### config.mk
export PLATFORM = asap7
export DESIGN_NAME = ldst_sequencer
export DESIGN_NICKNAME = d
export VERILOG_FILES = /design/src/rtl/ldst_sequencer.sv
export SDC_FILE = /design/constraint.sdc
export NUM_CORES = 1
export LEC_CHECK = 0
export BUFFER_PORTS_ARGS = -buffer_cell BUFx2_ASAP7_75t_R
export CAP_MARGIN = 5
export CELL_PAD_IN_SITES_DETAIL_PLACEMENT = 2
export CELL_PAD_IN_SITES_GLOBAL_PLACEMENT = 2
export CORE_ASPECT_RATIO = 1.4
export CORE_UTILIZATION = 37
export CORNER = BC
export DETAILED_ROUTE_END_ITERATION = 16
export GPL_TIMING_DRIVEN = 0
export MAX_ROUTING_LAYER = M5
export PLACE_DENSITY = 0.95
export SKIP_CTS_REPAIR_TIMING = 1
export SLEW_MARGIN = 20
export SYNTH_ARGS = -nofsm -noshare
export SYNTH_HDL_FRONTEND = slang
export SYNTH_SLANG_ARGS = --single-unit
### constraint.sdc
# times in ps, capacitances in fF
create_clock -name clk_i -period 380 [get_ports clk_i]
set_input_delay 76 -clock clk_i [delete_from_list [all_inputs] [get_ports clk_i]]
set_output_delay 76 -clock clk_i [all_outputs]
set_load 5 [all_outputs]
### src/rtl/ldst_sequencer.sv
// rtl/ldst_sequencer.sv - single-access load/store sequencer between execute and the data-memory bus
module ldst_sequencer #(
    parameter int ADDR_WIDTH = 32
) (
    input  logic                  clk_i,
    input  logic                  rst_n_i,
    input  logic                  start_i,
    input  logic [2:0]            ldst_type_i,
    input  logic [ADDR_WIDTH-1:0] addr_i,
    input  logic [31:0]           wr_data_i,
    input  logic [3:0]            dest_index_i,
    output logic                  busy_o,
    output logic                  done_o,
    output logic                  misaligned_o,
    output logic                  rd_wr_en_o,
    output logic [3:0]            rd_index_o,
    output logic [31:0]           rd_data_o,
    output logic                  mem_req_o,
    output logic                  mem_we_o,
    output logic [ADDR_WIDTH-1:0] mem_addr_o,
    output logic [3:0]            mem_byte_en_o,
    output logic [31:0]           mem_wdata_o,
    input  logic [31:0]           mem_rdata_i,
    input  logic                  mem_ack_i
);

    typedef enum logic [1:0] {
        S_IDLE  = 2'd0,
        S_REQ   = 2'd1,
        S_DONE  = 2'd2,
        S_FAULT = 2'd3
    } state_t;

    // Type encoding: 0 Ld32, 1 LdU16, 2 LdS16, 3 LdU8, 4 LdS8, 5 St32, 6 St16, 7 St8
    function automatic logic is_store(input logic [2:0] t);
        return t[2] & (t[1] | t[0]);
    endfunction

    function automatic logic is_word(input logic [2:0] t);
        return (t == 3'd0) || (t == 3'd5);
    endfunction

    function automatic logic is_half(input logic [2:0] t);
        return (t == 3'd1) || (t == 3'd2) || (t == 3'd6);
    endfunction

    state_t                  state_q, state_d;
    logic [2:0]              type_q, type_d;
    logic [ADDR_WIDTH-1:0]   addr_q, addr_d;
    logic [31:0]             wdata_q, wdata_d;
    logic [3:0]              rd_index_q, rd_index_d;
    logic [31:0]             rd_data_q, rd_data_d;

    logic                    misaligned_in;
    logic [15:0]             lane16;
    logic [7:0]              lane8;
    logic [31:0]             load_val;
    logic [3:0]              byte_en;
    logic [31:0]             store_data;

    assign misaligned_in = (is_half(ldst_type_i) && addr_i[0]) ||
                           (is_word(ldst_type_i) && (addr_i[1:0] != 2'b00));

    always_comb begin
        lane16 = addr_q[1] ? mem_rdata_i[31:16] : mem_rdata_i[15:0];
        lane8  = 8'h00;
        case (addr_q[1:0])
            2'd0:    lane8 = mem_rdata_i[7:0];
            2'd1:    lane8 = mem_rdata_i[15:8];
            2'd2:    lane8 = mem_rdata_i[23:16];
            default: lane8 = mem_rdata_i[31:24];
        endcase
        case (type_q)
            3'd0:    load_val = mem_rdata_i;
            3'd1:    load_val = {16'h0000, lane16};
            3'd2:    load_val = {{16{lane16[15]}}, lane16};
            3'd3:    load_val = {24'h000000, lane8};
            3'd4:    load_val = {{24{lane8[7]}}, lane8};
            default: load_val = rd_data_q;
        endcase
    end

    always_comb begin
        if (is_word(type_q)) begin
            byte_en    = 4'b1111;
            store_data = wdata_q;
        end else if (is_half(type_q)) begin
            byte_en    = addr_q[1] ? 4'b1100 : 4'b0011;
            store_data = {2{wdata_q[15:0]}};
        end else begin
            byte_en    = 4'b0001 << addr_q[1:0];
            store_data = {4{wdata_q[7:0]}};
        end
    end

    always_comb begin
        state_d    = state_q;
        type_d     = type_q;
        addr_d     = addr_q;
        wdata_d    = wdata_q;
        rd_index_d = rd_index_q;
        rd_data_d  = rd_data_q;
        case (state_q)
            S_IDLE: begin
                if (start_i) begin
                    type_d     = ldst_type_i;
                    addr_d     = addr_i;
                    wdata_d    = wr_data_i;
                    rd_index_d = dest_index_i;
                    state_d    = misaligned_in ? S_FAULT : S_REQ;
                end
            end
            S_REQ: begin
                if (mem_ack_i) begin
                    state_d = S_DONE;
                    if (!is_store(type_q)) begin
                        rd_data_d = load_val;
                    end
                end
            end
            default: state_d = S_IDLE;
        endcase
    end

    always_ff @(posedge clk_i or negedge rst_n_i) begin
        if (!rst_n_i) begin
            state_q    <= S_IDLE;
            type_q     <= 3'd0;
            addr_q     <= '0;
            wdata_q    <= 32'h0;
            rd_index_q <= 4'h0;
            rd_data_q  <= 32'h0;
        end else begin
            state_q    <= state_d;
            type_q     <= type_d;
            addr_q     <= addr_d;
            wdata_q    <= wdata_d;
            rd_index_q <= rd_index_d;
            rd_data_q  <= rd_data_d;
        end
    end

    // Bus and status outputs are decoded from state so they collapse to 0 the moment reset asserts
    assign busy_o        = (state_q != S_IDLE);
    assign done_o        = (state_q == S_DONE) || (state_q == S_FAULT);
    assign misaligned_o  = (state_q == S_FAULT);
    assign rd_wr_en_o    = (state_q == S_DONE) && !is_store(type_q);
    assign rd_index_o    = rd_index_q;
    assign rd_data_o     = rd_data_q;
    assign mem_req_o     = (state_q == S_REQ);
    assign mem_we_o      = mem_req_o && is_store(type_q);
    assign mem_addr_o    = mem_req_o ? {addr_q[ADDR_WIDTH-1:2], 2'b00} : '0;
    assign mem_byte_en_o = mem_req_o ? byte_en : 4'b0000;
    assign mem_wdata_o   = mem_we_o ? store_data : 32'h0;

endmodule
==> results of run 1 <==
[area by class of cell]
type	count	area [um^2]
tie	107	4.680
sequential	105	39.80
clock buffer	13	1.473
tap	136	3.966
inverter	64	2.872
clock inverter	3	0.2770
fill	1677	125.3
multi-input combinational	408	43.19
buffer	59	5.103
timing repair buffer	216	16.26
[metal layers]
| layer | share of wire | routed length [um] |
|---|---|---|
| M3 | 0.54 | 1528 |
| M6 | 0 | 0 |
| M2 | 0.32 | 910 |
| M7 | 0 | 0 |
| M5 | 0.057 | 160 |
| M4 | 0.082 | 232 |
[power groups by stage]
stage	clock network [mW]	logic, mW	registers, mW
CTS	0.247	1.92	0.885
global placement	0	1.88	0.893
floorplan	0	1.51	0.874
detailed placement	0	1.92	0.896
finish	0.242	1.91	0.884
global route	0.257	1.99	0.896
[cell usage in the layout, fill, tap and decap left out, drive strengths merged]
cell,n
OA21,10
TIELO,2
OR3,11
OAI21,9
AO32,31
AO221,10
NOR2,105
OR4,1
AOI211,8
AND2,33
AOI221,1
OA31,11
DFFASRHQN,105
INV,67
AOI21,2
AO211,5
AND4,16
OA22,26
OA211,11
TIEHI,105
BUF,288
XOR2,1
OA221,1
AO21,89
XNOR2,1
NAND2,15
AND3,11
[critical path: cells and delay by family, from the launching register on]
| kind | cells | cell delay [ps] |
|---|---|---|
| flip-flops | 1 | 45 |
| AND/OR/NAND/NOR | 2 | 42 |
| buffers and inverters | 5 | 78 |
| AO/OA/AOI/OAI | 2 | 43 |
[flip-flops by register name, indices dropped and copies added (netlist names)]
signal      count
addr_q         32
rd_data_o      32
wdata_q        32
rd_index_o      4
type_q          3
state_q         2
[cells by family after synthesis]
family / count (synthesis) / share of synthesized area
AO/OA/AOI/OAI: 214 / 0.2829
other: 2 / 0.0009608
AND/OR/NAND/NOR: 192 / 0.1878
XOR/XNOR: 2 / 0.003523
buffers and inverters: 123 / 0.08759
flip-flops: 105 / 0.4371
[through the flow]
step / total power [mW] / worst slack (ps) / std cells / area (um^2)
after floorplan: 2.386 / 123.4 / 743 / 95.64
after global placement: 2.776 / 98.25 / 1093 / 115.2
after detailed placement: 2.812 / 97.34 / 1095 / 115.9
final: 3.039 / 40.11 / 1111 / 117.6
after global routing: 3.139 / 30.49 / 1111 / 117.6
after CTS: 3.052 / 36.82 / 1111 / 117.6
[how the worst min path moves through the flow]
stage	to	from	cells past startpoint	slack (ps)
after global placement	rd_data_o[20]	rd_data_o[20]	2	49
final	wdata_q[14]	rst_n_i	1	27
after detailed placement	rd_data_o[16]	rd_data_o[16]	2	49
after floorplan	rd_index_o[0]	rd_index_o[0]	2	51
after global routing	wdata_q[14]	rst_n_i	1	26
after CTS	wdata_q[14]	rst_n_i	1	27
==> results by group, run 1 <==
Floorplan
  – Chip height: 20.56 um
  – Core Footprint: 242.9 um^2
  – FP Rows: 68
  – Die area: 313.7 um^2
  – Initial Util: 0.3748
  – Die width: 15.26 um
  – # IOs: 217

Pwr
  – Peak supply drop: 0.004246 V
  – Clock power share: 0.079
  – Net switching power: 1.408 mW
  – Sw Share: 0.4634
  – PD cells: 25840 nW/um^2
  – Combinational Power Share: 0.630
  – Flop pwr share: 0.291
  – Leakage: 55.87 nW
  – Pint: 1.631 mW

Critical path
  – Reg2Reg Setup Slack: 173 ps
  – WS Path Type: reg -> out
  – Reg2reg path depth: 5
  – CP max stage cell: DFFASRHQNx1
  – CP max stage delay: 46 ps
  – Top cell by count, worst path: BUFx6f
  – Worst setup SP type: flip-flop
  – Crit-path max FO: 10
  – Worst EP arrival: 264 ps
  – Worst Setup End Kind: output pin
  – Crit path cell chain: BUFx6f > AO21x1 > OR3x1 > BUFx6f > INVx5 > BUFx12f > AND2x4 > AO32x2 > BUFx2
  – Reg-to-Reg End: rd_data_o[22]
  – Setup crit start: type_q[2]
  – R2r startpoint: addr_q[1]
  – Critical Path End: mem_wdata_o[27]
  – Crit path required time: 304 ps

Synthesis
  – Synth Flop Type: DFFASRHQNx1
  – Netlist cell types: 35
  – Register area share after synthesis: 0.4371
  – Ys async rst share: 1.000
  – Largest cells by area after synthesis: DFFASRHQNx1 44%, NOR2x1 10%, AO21x1 8.6%, OA22x2 4.2%, BUFx2 3.8%
  – Yosys top cell area share: 0.4371
  – Syn Area/Cell: 0.1427 um^2
  – Most frequent cells after synthesis: 105 x DFFASRHQNx1, 105 x NOR2x1, 89 x AO21x1, 62 x INVx1, 48 x BUFx2
  – Flops & latches, synth: 105
  – Syn Inst Count: 638
  – Synth warn: 1
  – Leading area contributor after synthesis: DFFASRHQNx1
  – Mapped cell area: 91.05 um^2

Clocking
  – Worst-path clk slew: 25 ps
  – CTS tree: built
  – Clock Latency Late Sink: 51 ps
  – CTS Sinks: 105
  – CTS Root Cell: BUFx4
  – CTS H-tree depth: 3
  – CTS max path bufs: 2
  – CTS Buf Count: 9

Global routing
  – GRT busiest layer: M3
  – M3 usage: 0.2440
  – All-Layer GR Usage: 0.1426
  – Global route overflow: 0
  – Vias in the first global route: 7364
  – Grt M4 use: 0.03056
  – M2 Use GR: 0.2108
  – Largest net degree at the start of global routing: 48
  – First-pass GRT wire length: 4231 um

Place
  – # port buffers: 214
  – Placer Congestion: 0.6964
  – Final HPWL from detailed placement: 2300 um

Timing
  – Period utilization: 0.8945
  – Slew headroom: 0.7471
  – RSZ-0062 raised after global routing: false
  – Fin Hold WS: 26.76 ps
  – Least-Margin Pin Slew: 80.92 ps
  – Final setup viols: 0
  – Highest clock rate: 2942 MHz
  – Worst clock skew: 3.738 ps
  – Fin. max-slew vios: 0
  – Post-layout min period: 339.9 ps
  – Final Hold Violating Endpoints: 0
  – Setup_tns: 0 ps

Run status
  – Status: finished, final reports clean

Drt
  – DR iter-0 viols: 191
  – Post-route ant nets: 0
  – Via count: 7496
  – Routed WL: 2831 um
  – # DRC: 0
  – Drt wl/cell: 2.548 um
  – DRT Pass-1 Iters: 6
  – Via density: 6.747

Layout
  – Synth-to-Final Area Change: 29.18%
  – Share of cells above drive strength 1: 0.4103
  – Number of diodes: 0
  – Final #Nets: 1077
  – Core Util, Final: 0.4842

Hold path
  – Worst Hold Class: in -> async

Run
  – Max Cap Viol: 0
Note: power is estimated with default switching activity, not from simulation.
==> run 2, diff against run 1 <==
--- a/config.mk
+++ b/config.mk
@@ -14,7 +14,6 @@
 export CORNER = BC
 export DETAILED_ROUTE_END_ITERATION = 16
 export GPL_TIMING_DRIVEN = 0
-export MAX_ROUTING_LAYER = M5
 export PLACE_DENSITY = 0.95
 export SKIP_CTS_REPAIR_TIMING = 1
 export SLEW_MARGIN = 20
==> run 2 against run 1 <==
Fmax hardly changed. Hold slack improved by 1.1 ps. Sequential power barely moved. Register-to-register slack hardly changed. Total power grew 0.12%. Count of clock-buffer cells in the layout stayed put. Sequential share of layout area is the same. Final area did not move. Critical path depth is 1 lower. Routed wire length hardly changed.
==> results by group, run 2 (synthesis gave the netlist of run 1 again) <==
Layout
  – Final #Nets: 1077
  – Core Util, Final: 0.4842
  – Number of diodes: 0
  – Commonest non-fill, non-tap cell in the layout: BUFx2
  – Synth-to-Final Area Change: 29.18%
  – Share of cells above drive strength 1: 0.4103
  – Filler instances: 1677
  – Fin cells: 1111
  – Commonest non-fill, non-tap cells in the layout: 263 x BUFx2, 105 x NOR2x1, 105 x DFFASRHQNx1, 105 x TIEHIx1, 89 x AO21x1

Critical path
  – Top delay family on crit path: buffers and inverters
  – Worst setup SP type: flip-flop
  – Worst Setup End Kind: output pin
  – Crit path required time: 304 ps
  – Crit-path max FO: 10
  – Crit path cell chain: AO21x1 > OR3x1 > BUFx6f > INVx5 > BUFx12f > AND2x4 > AO32x2 > BUFx2
  – Worst EP arrival: 264 ps
  – WS Path Type: reg -> out
  – CP max stage cell: DFFASRHQNx1
  – Crit path buffers/inverters: 4
  – CP max stage delay: 58 ps

Timing
  – Final setup viols: 0
  – Worst clock skew: 3.639 ps
  – Highest clock rate: 2943 MHz
  – RSZ-0062 raised after global routing: false
  – Slew headroom: 0.7547
  – Final Hold Violating Endpoints: 0
  – Setup_tns: 0 ps
  – Fin. max-slew vios: 0
  – Period utilization: 0.8943
  – Least-Margin Pin Slew: 78.50 ps
  – Post-layout min period: 339.8 ps

Clocking
  – CTS H-tree depth: 3
  – CTS Root Cell: BUFx4
  – CTS Buf Count: 9
  – CTS tree: built
  – CTS Sinks: 105
  – Worst-path clk slew: 23 ps
  – CTS max path bufs: 2
  – Clock Latency Late Sink: 51 ps

Global routing
  – All-Layer GR Usage: 0.1096
  – Largest net degree at the start of global routing: 48
  – First-pass GRT wire length: 4228 um
  – Vias in the first global route: 7401
  – Global route overflow: 0

Drt
  – Via count: 7589
  – Drt wl/cell: 2.550 um
  – Via density: 6.831
  – # DRC: 0
  – Post-route ant nets: 0
  – DR iter-0 viols: 153
  – Routed WL: 2833 um
  – DRT Pass-1 Iters: 6

Place
  – # port buffers: 214
  – Dpl cells: 1095
  – Placer Congestion: 0.6252
  – Final HPWL from detailed placement: 2300 um

Floorplan
  – # IOs: 217
  – Die width: 15.26 um
  – Chip height: 20.56 um
  – Die area: 313.7 um^2
  – Initial Util: 0.3748
  – FP Rows: 68
  – Core Footprint: 242.9 um^2

Pwr
  – Leakage: 55.87 nW
  – PD cells: 25870 nW/um^2
  – Peak supply drop: 0.004242 V

Hold path
  – Worst Hold Class: in -> async

Run
  – Max Cap Viol: 0

Run status
  – Status: finished, final reports clean
run 2: final timing paths:
| check | startpoint | end | cells after the start | slack [ps] |
|---|---|---|---|---|
| setup reg to reg | addr_q[1] | rd_data_o[22] | 5 | 173 |
| hold / removal | rst_n_i | wdata_q[14] | 1 | 28 |
| max in group asynchronous | rst_n_i | rd_data_o[8] | 2 | 282 |
| min in group clk_i | addr_i[25] | addr_q[25] | 2 | 34 |
| setup / recovery | type_q[0] | mem_wdata_o[27] | 8 | 40 |
| hold reg to reg | rd_data_o[16] | rd_data_o[16] | 2 | 49 |
run 2: worst register-to-register path, delay by kind of cell (launching register included):
family | cells | stage delay (ps)
buf+inv | 2 | 45
flops | 1 | 58
compound gates | 3 | 92
run 2: metrics by stage:
| stage | power, mW | worst slack, ps | area, um^2 | hold WS [ps] |
|---|---|---|---|---|
| 6_report | 3.043 | 40.16 | 117.6 | 27.87 |
| 5_1_grt | 3.139 | 29.99 | 117.6 | 26.09 |
| 4_1_cts | 3.052 | 36.97 | 117.6 | 26.70 |
| 3_5_place_dp | 2.812 | 97.44 | 115.9 | 49.14 |
| 3_3_place_gp | 2.776 | 98.36 | 115.2 | 48.89 |
| 2_1_floorplan | 2.386 | 123.4 | 95.64 | 51.27 |
run 2: final cells by class:
class / instances / area (um^2) / area share
clock buffers: 13 / 1.473 / 0.01252
flip-flops and latches: 105 / 39.80 / 0.3384
well taps: 136 / 3.966 / 0.03372
inverters: 64 / 2.872 / 0.02442
clock inverters: 3 / 0.2770 / 0.002355
tie cells: 107 / 4.680 / 0.03979
multi-input cells: 408 / 43.19 / 0.3672
plain buffers: 59 / 5.103 / 0.04339
repair buffers: 216 / 16.26 / 0.1382
run 2: power by group:
group          internal (mW)  leakage [nW]  switching, mW  total, mW
sequential             0.720          12.2          0.164      0.884
clock                 0.0987          1.36          0.144      0.243
combinational          0.812          42.3           1.10       1.92
run 2: layer usage:
metal / vias to the layer above / GRT usage / routed length [um]
M7: - / 0 / 0
M6: 0 / 0 / 0
M5: 0 / 0.04508 / 167
M4: 158 / 0.03425 / 256
M3: 524 / 0.2431 / 1511
M2: 4141 / 0.2078 / 897
M1: 2766 / - / -
==> run 3, diff against run 2 <==
--- a/config.mk
+++ b/config.mk
@@ -12,6 +12,7 @@
 export CORE_ASPECT_RATIO = 1.4
 export CORE_UTILIZATION = 37
 export CORNER = BC
+export CTS_BUF_LIST = BUFx4_ASAP7_75t_R BUFx8_ASAP7_75t_R
 export DETAILED_ROUTE_END_ITERATION = 16
 export GPL_TIMING_DRIVEN = 0
 export PLACE_DENSITY = 0.95
==> constraint.sdc (replaced) <==
# times in ps, capacitances in fF
create_clock -name clk_i -period 380 [get_ports clk_i]
set_input_delay 76 -clock clk_i [delete_from_list [all_inputs] [get_ports clk_i]]
set_output_delay 76 -clock clk_i [all_outputs]
set_load 0.5 [all_outputs]
==> run 3 against run 2 <==
Clock skew is 0.20 ps higher. Worst setup slack improved by 7.7 ps. Combinational power fell by 15%. Final area about the same. First-iteration DRC count is 11% higher. Register-to-register slack hardly changed. Non-clock buffer count is the same. Sequential cell count stayed put. Cell count unchanged. Largest cell class unchanged. Highest routed layer unchanged.
==> results by group, run 3 (synthesis gave the netlist of run 1 again) <==
Run status
  – Status: finished, final reports clean

Drt
  – DR iter-0 viols: 170
  – Via density: 6.765
  – Post-route ant nets: 0
  – DRT Pass-1 Iters: 4
  – Via count: 7516
  – Drt wl/cell: 2.524 um
  – # DRC: 0
  – Routed WL: 2804 um

Timing
  – Fin. max-slew vios: 0
  – Post-layout min period: 332.1 ps
  – Slew headroom: 0.7262
  – Fin Hold WS: 28.09 ps
  – Highest clock rate: 3011 MHz
  – Worst setup margin: 47.90 ps
  – Final Hold Violating Endpoints: 0
  – Setup_tns: 0 ps
  – Least-Margin Pin Slew: 87.61 ps
  – Worst clock skew: 3.839 ps
  – RSZ-0062 raised after global routing: false
  – Final setup viols: 0
  – Period utilization: 0.8739

Pwr
  – Leakage: 55.74 nW
  – Peak supply drop: 0.003932 V
  – Sw Share: 0.4150
  – Clock power share: 0.084
  – Combinational Power Share: 0.596
  – Flop pwr share: 0.320
  – Pint: 1.612 mW
  – PD cells: 23450 nW/um^2
  – Net switching power: 1.144 mW

Clocking
  – CTS Buf Count: 9
  – CTS Root Cell: BUFx4
  – Clock Latency Late Sink: 51 ps
  – Worst-path clk slew: 23 ps
  – CTS Sinks: 105
  – CTS H-tree depth: 3
  – CTS tree: built
  – CTS max path bufs: 2

Global routing
  – First-pass GRT wire length: 4187 um
  – Vias in the first global route: 7389
  – All-Layer GR Usage: 0.1085
  – Largest net degree at the start of global routing: 48
  – Global route overflow: 0

Critical path
  – Top delay family on crit path: buffers and inverters
  – Reg2reg path depth: 6
  – CP max stage delay: 58 ps
  – Reg-to-Reg End: rd_data_o[24]
  – Crit path cell chain: INVx1 > AND3x1 > BUFx2 > OR3x1 > BUFx2 > AOI211x1 > BUFx2
  – Crit path required time: 304 ps
  – Worst EP arrival: 256 ps
  – Crit path buffers/inverters: 4
  – Top cell by count, worst path: BUFx2
  – Reg2Reg Setup Slack: 174 ps
  – Crit-path max FO: 10
  – WS Path Type: reg -> out
  – Worst setup SP type: flip-flop
  – R2r startpoint: type_q[0]
  – CP max stage cell: DFFASRHQNx1
  – Worst Setup End Kind: output pin

Layout
  – Reg area: 39.80 um^2
  – Commonest non-fill, non-tap cell in the layout: BUFx2
  – Filler instances: 1685
  – Synth-to-Final Area Change: 29.05%
  – Number of diodes: 0
  – Commonest non-fill, non-tap cells in the layout: 261 x BUFx2, 105 x NOR2x1, 105 x DFFASRHQNx1, 105 x TIEHIx1, 89 x AO21x1
  – Area of the multi-input gates: 43.19 um^2
  – Share of cells above drive strength 1: 0.4103
  – Final #Nets: 1077

Place
  – Placer Congestion: 0.6252
  – Pre-CTS setup slack: 104.4 ps
  – Final HPWL from detailed placement: 2300 um
  – # port buffers: 214

Floorplan
  – Die width: 15.26 um
  – Chip height: 20.56 um
  – Initial Util: 0.3748
  – # IOs: 217
  – Die area: 313.7 um^2
  – Core Footprint: 242.9 um^2
  – FP Rows: 68

Run
  – Max Cap Viol: 0

Hold path
  – Worst Hold Class: in -> async
-- run 3: changes by cell type in the layout (fill, tap and decap cells not counted), sizes merged --
cell,change
BUF,-1
INV,+1
-- run 3: final cells by class --
class                   count  share of cell area
plain buffers              59             0.04343
clock buffers              12             0.01104
clock inverters             4            0.002854
well taps                 136             0.03375
tie cells                 107             0.03983
repair buffers            216              0.1384
inverters                  64             0.02444
flip-flops and latches    105              0.3388
multi-input cells         408              0.3675
-- run 3: power by group through the flow --
stage / sequential, mW / clock, mW / combinational, mW
finish: 0.883 / 0.231 / 1.64
global route: 0.896 / 0.246 / 1.71
CTS: 0.884 / 0.236 / 1.65
detailed placement: 0.896 / 0 / 1.65
global placement: 0.893 / 0 / 1.61
floorplan: 0.874 / 0 / 1.25
-- run 3: per-layer routing --
metal,up-vias,wire (um),global-route usage
M3,493,1495,0.2401
M7,-,0,0
M4,164,252,0.03450
M2,4093,884,0.2045
M5,0,172,0.04610
M6,0,0,0
M1,2766,-,-
-- run 3: worst max-delay path by stage --
stage | start | end | cells after the start
floorplan | type_q[2] | mem_wdata_o[29] | 8
global placement | type_q[2] | mem_wdata_o[31] | 9
detailed placement | type_q[2] | mem_wdata_o[31] | 9
CTS | type_q[2] | mem_wdata_o[31] | 9
global route | type_q[0] | mem_wdata_o[11] | 7
finish | type_q[0] | mem_wdata_o[13] | 7
-- run 3: worst register-to-register path, delay by kind of cell, from the launching register on --
kind	cells	stage delay (ps)
buffers and inverters	2	45
DFF	1	58
and+or+nand+nor	1	32
AOI/OAI and AO/OA	3	69
-- run 3: per-stage QoR --
stage | util | total power [mW] | area, um^2 | std cells
after floorplan | - | 2.121 | 95.64 | 743
after global placement | 0.4743 | 2.507 | 115.2 | 1093
after detailed placement | 0.4770 | 2.543 | 115.9 | 1095
after CTS | 0.4837 | 2.770 | 117.5 | 1111
after global routing | 0.4837 | 2.856 | 117.5 | 1111
final | 0.4837 | 2.756 | 117.5 | 1111
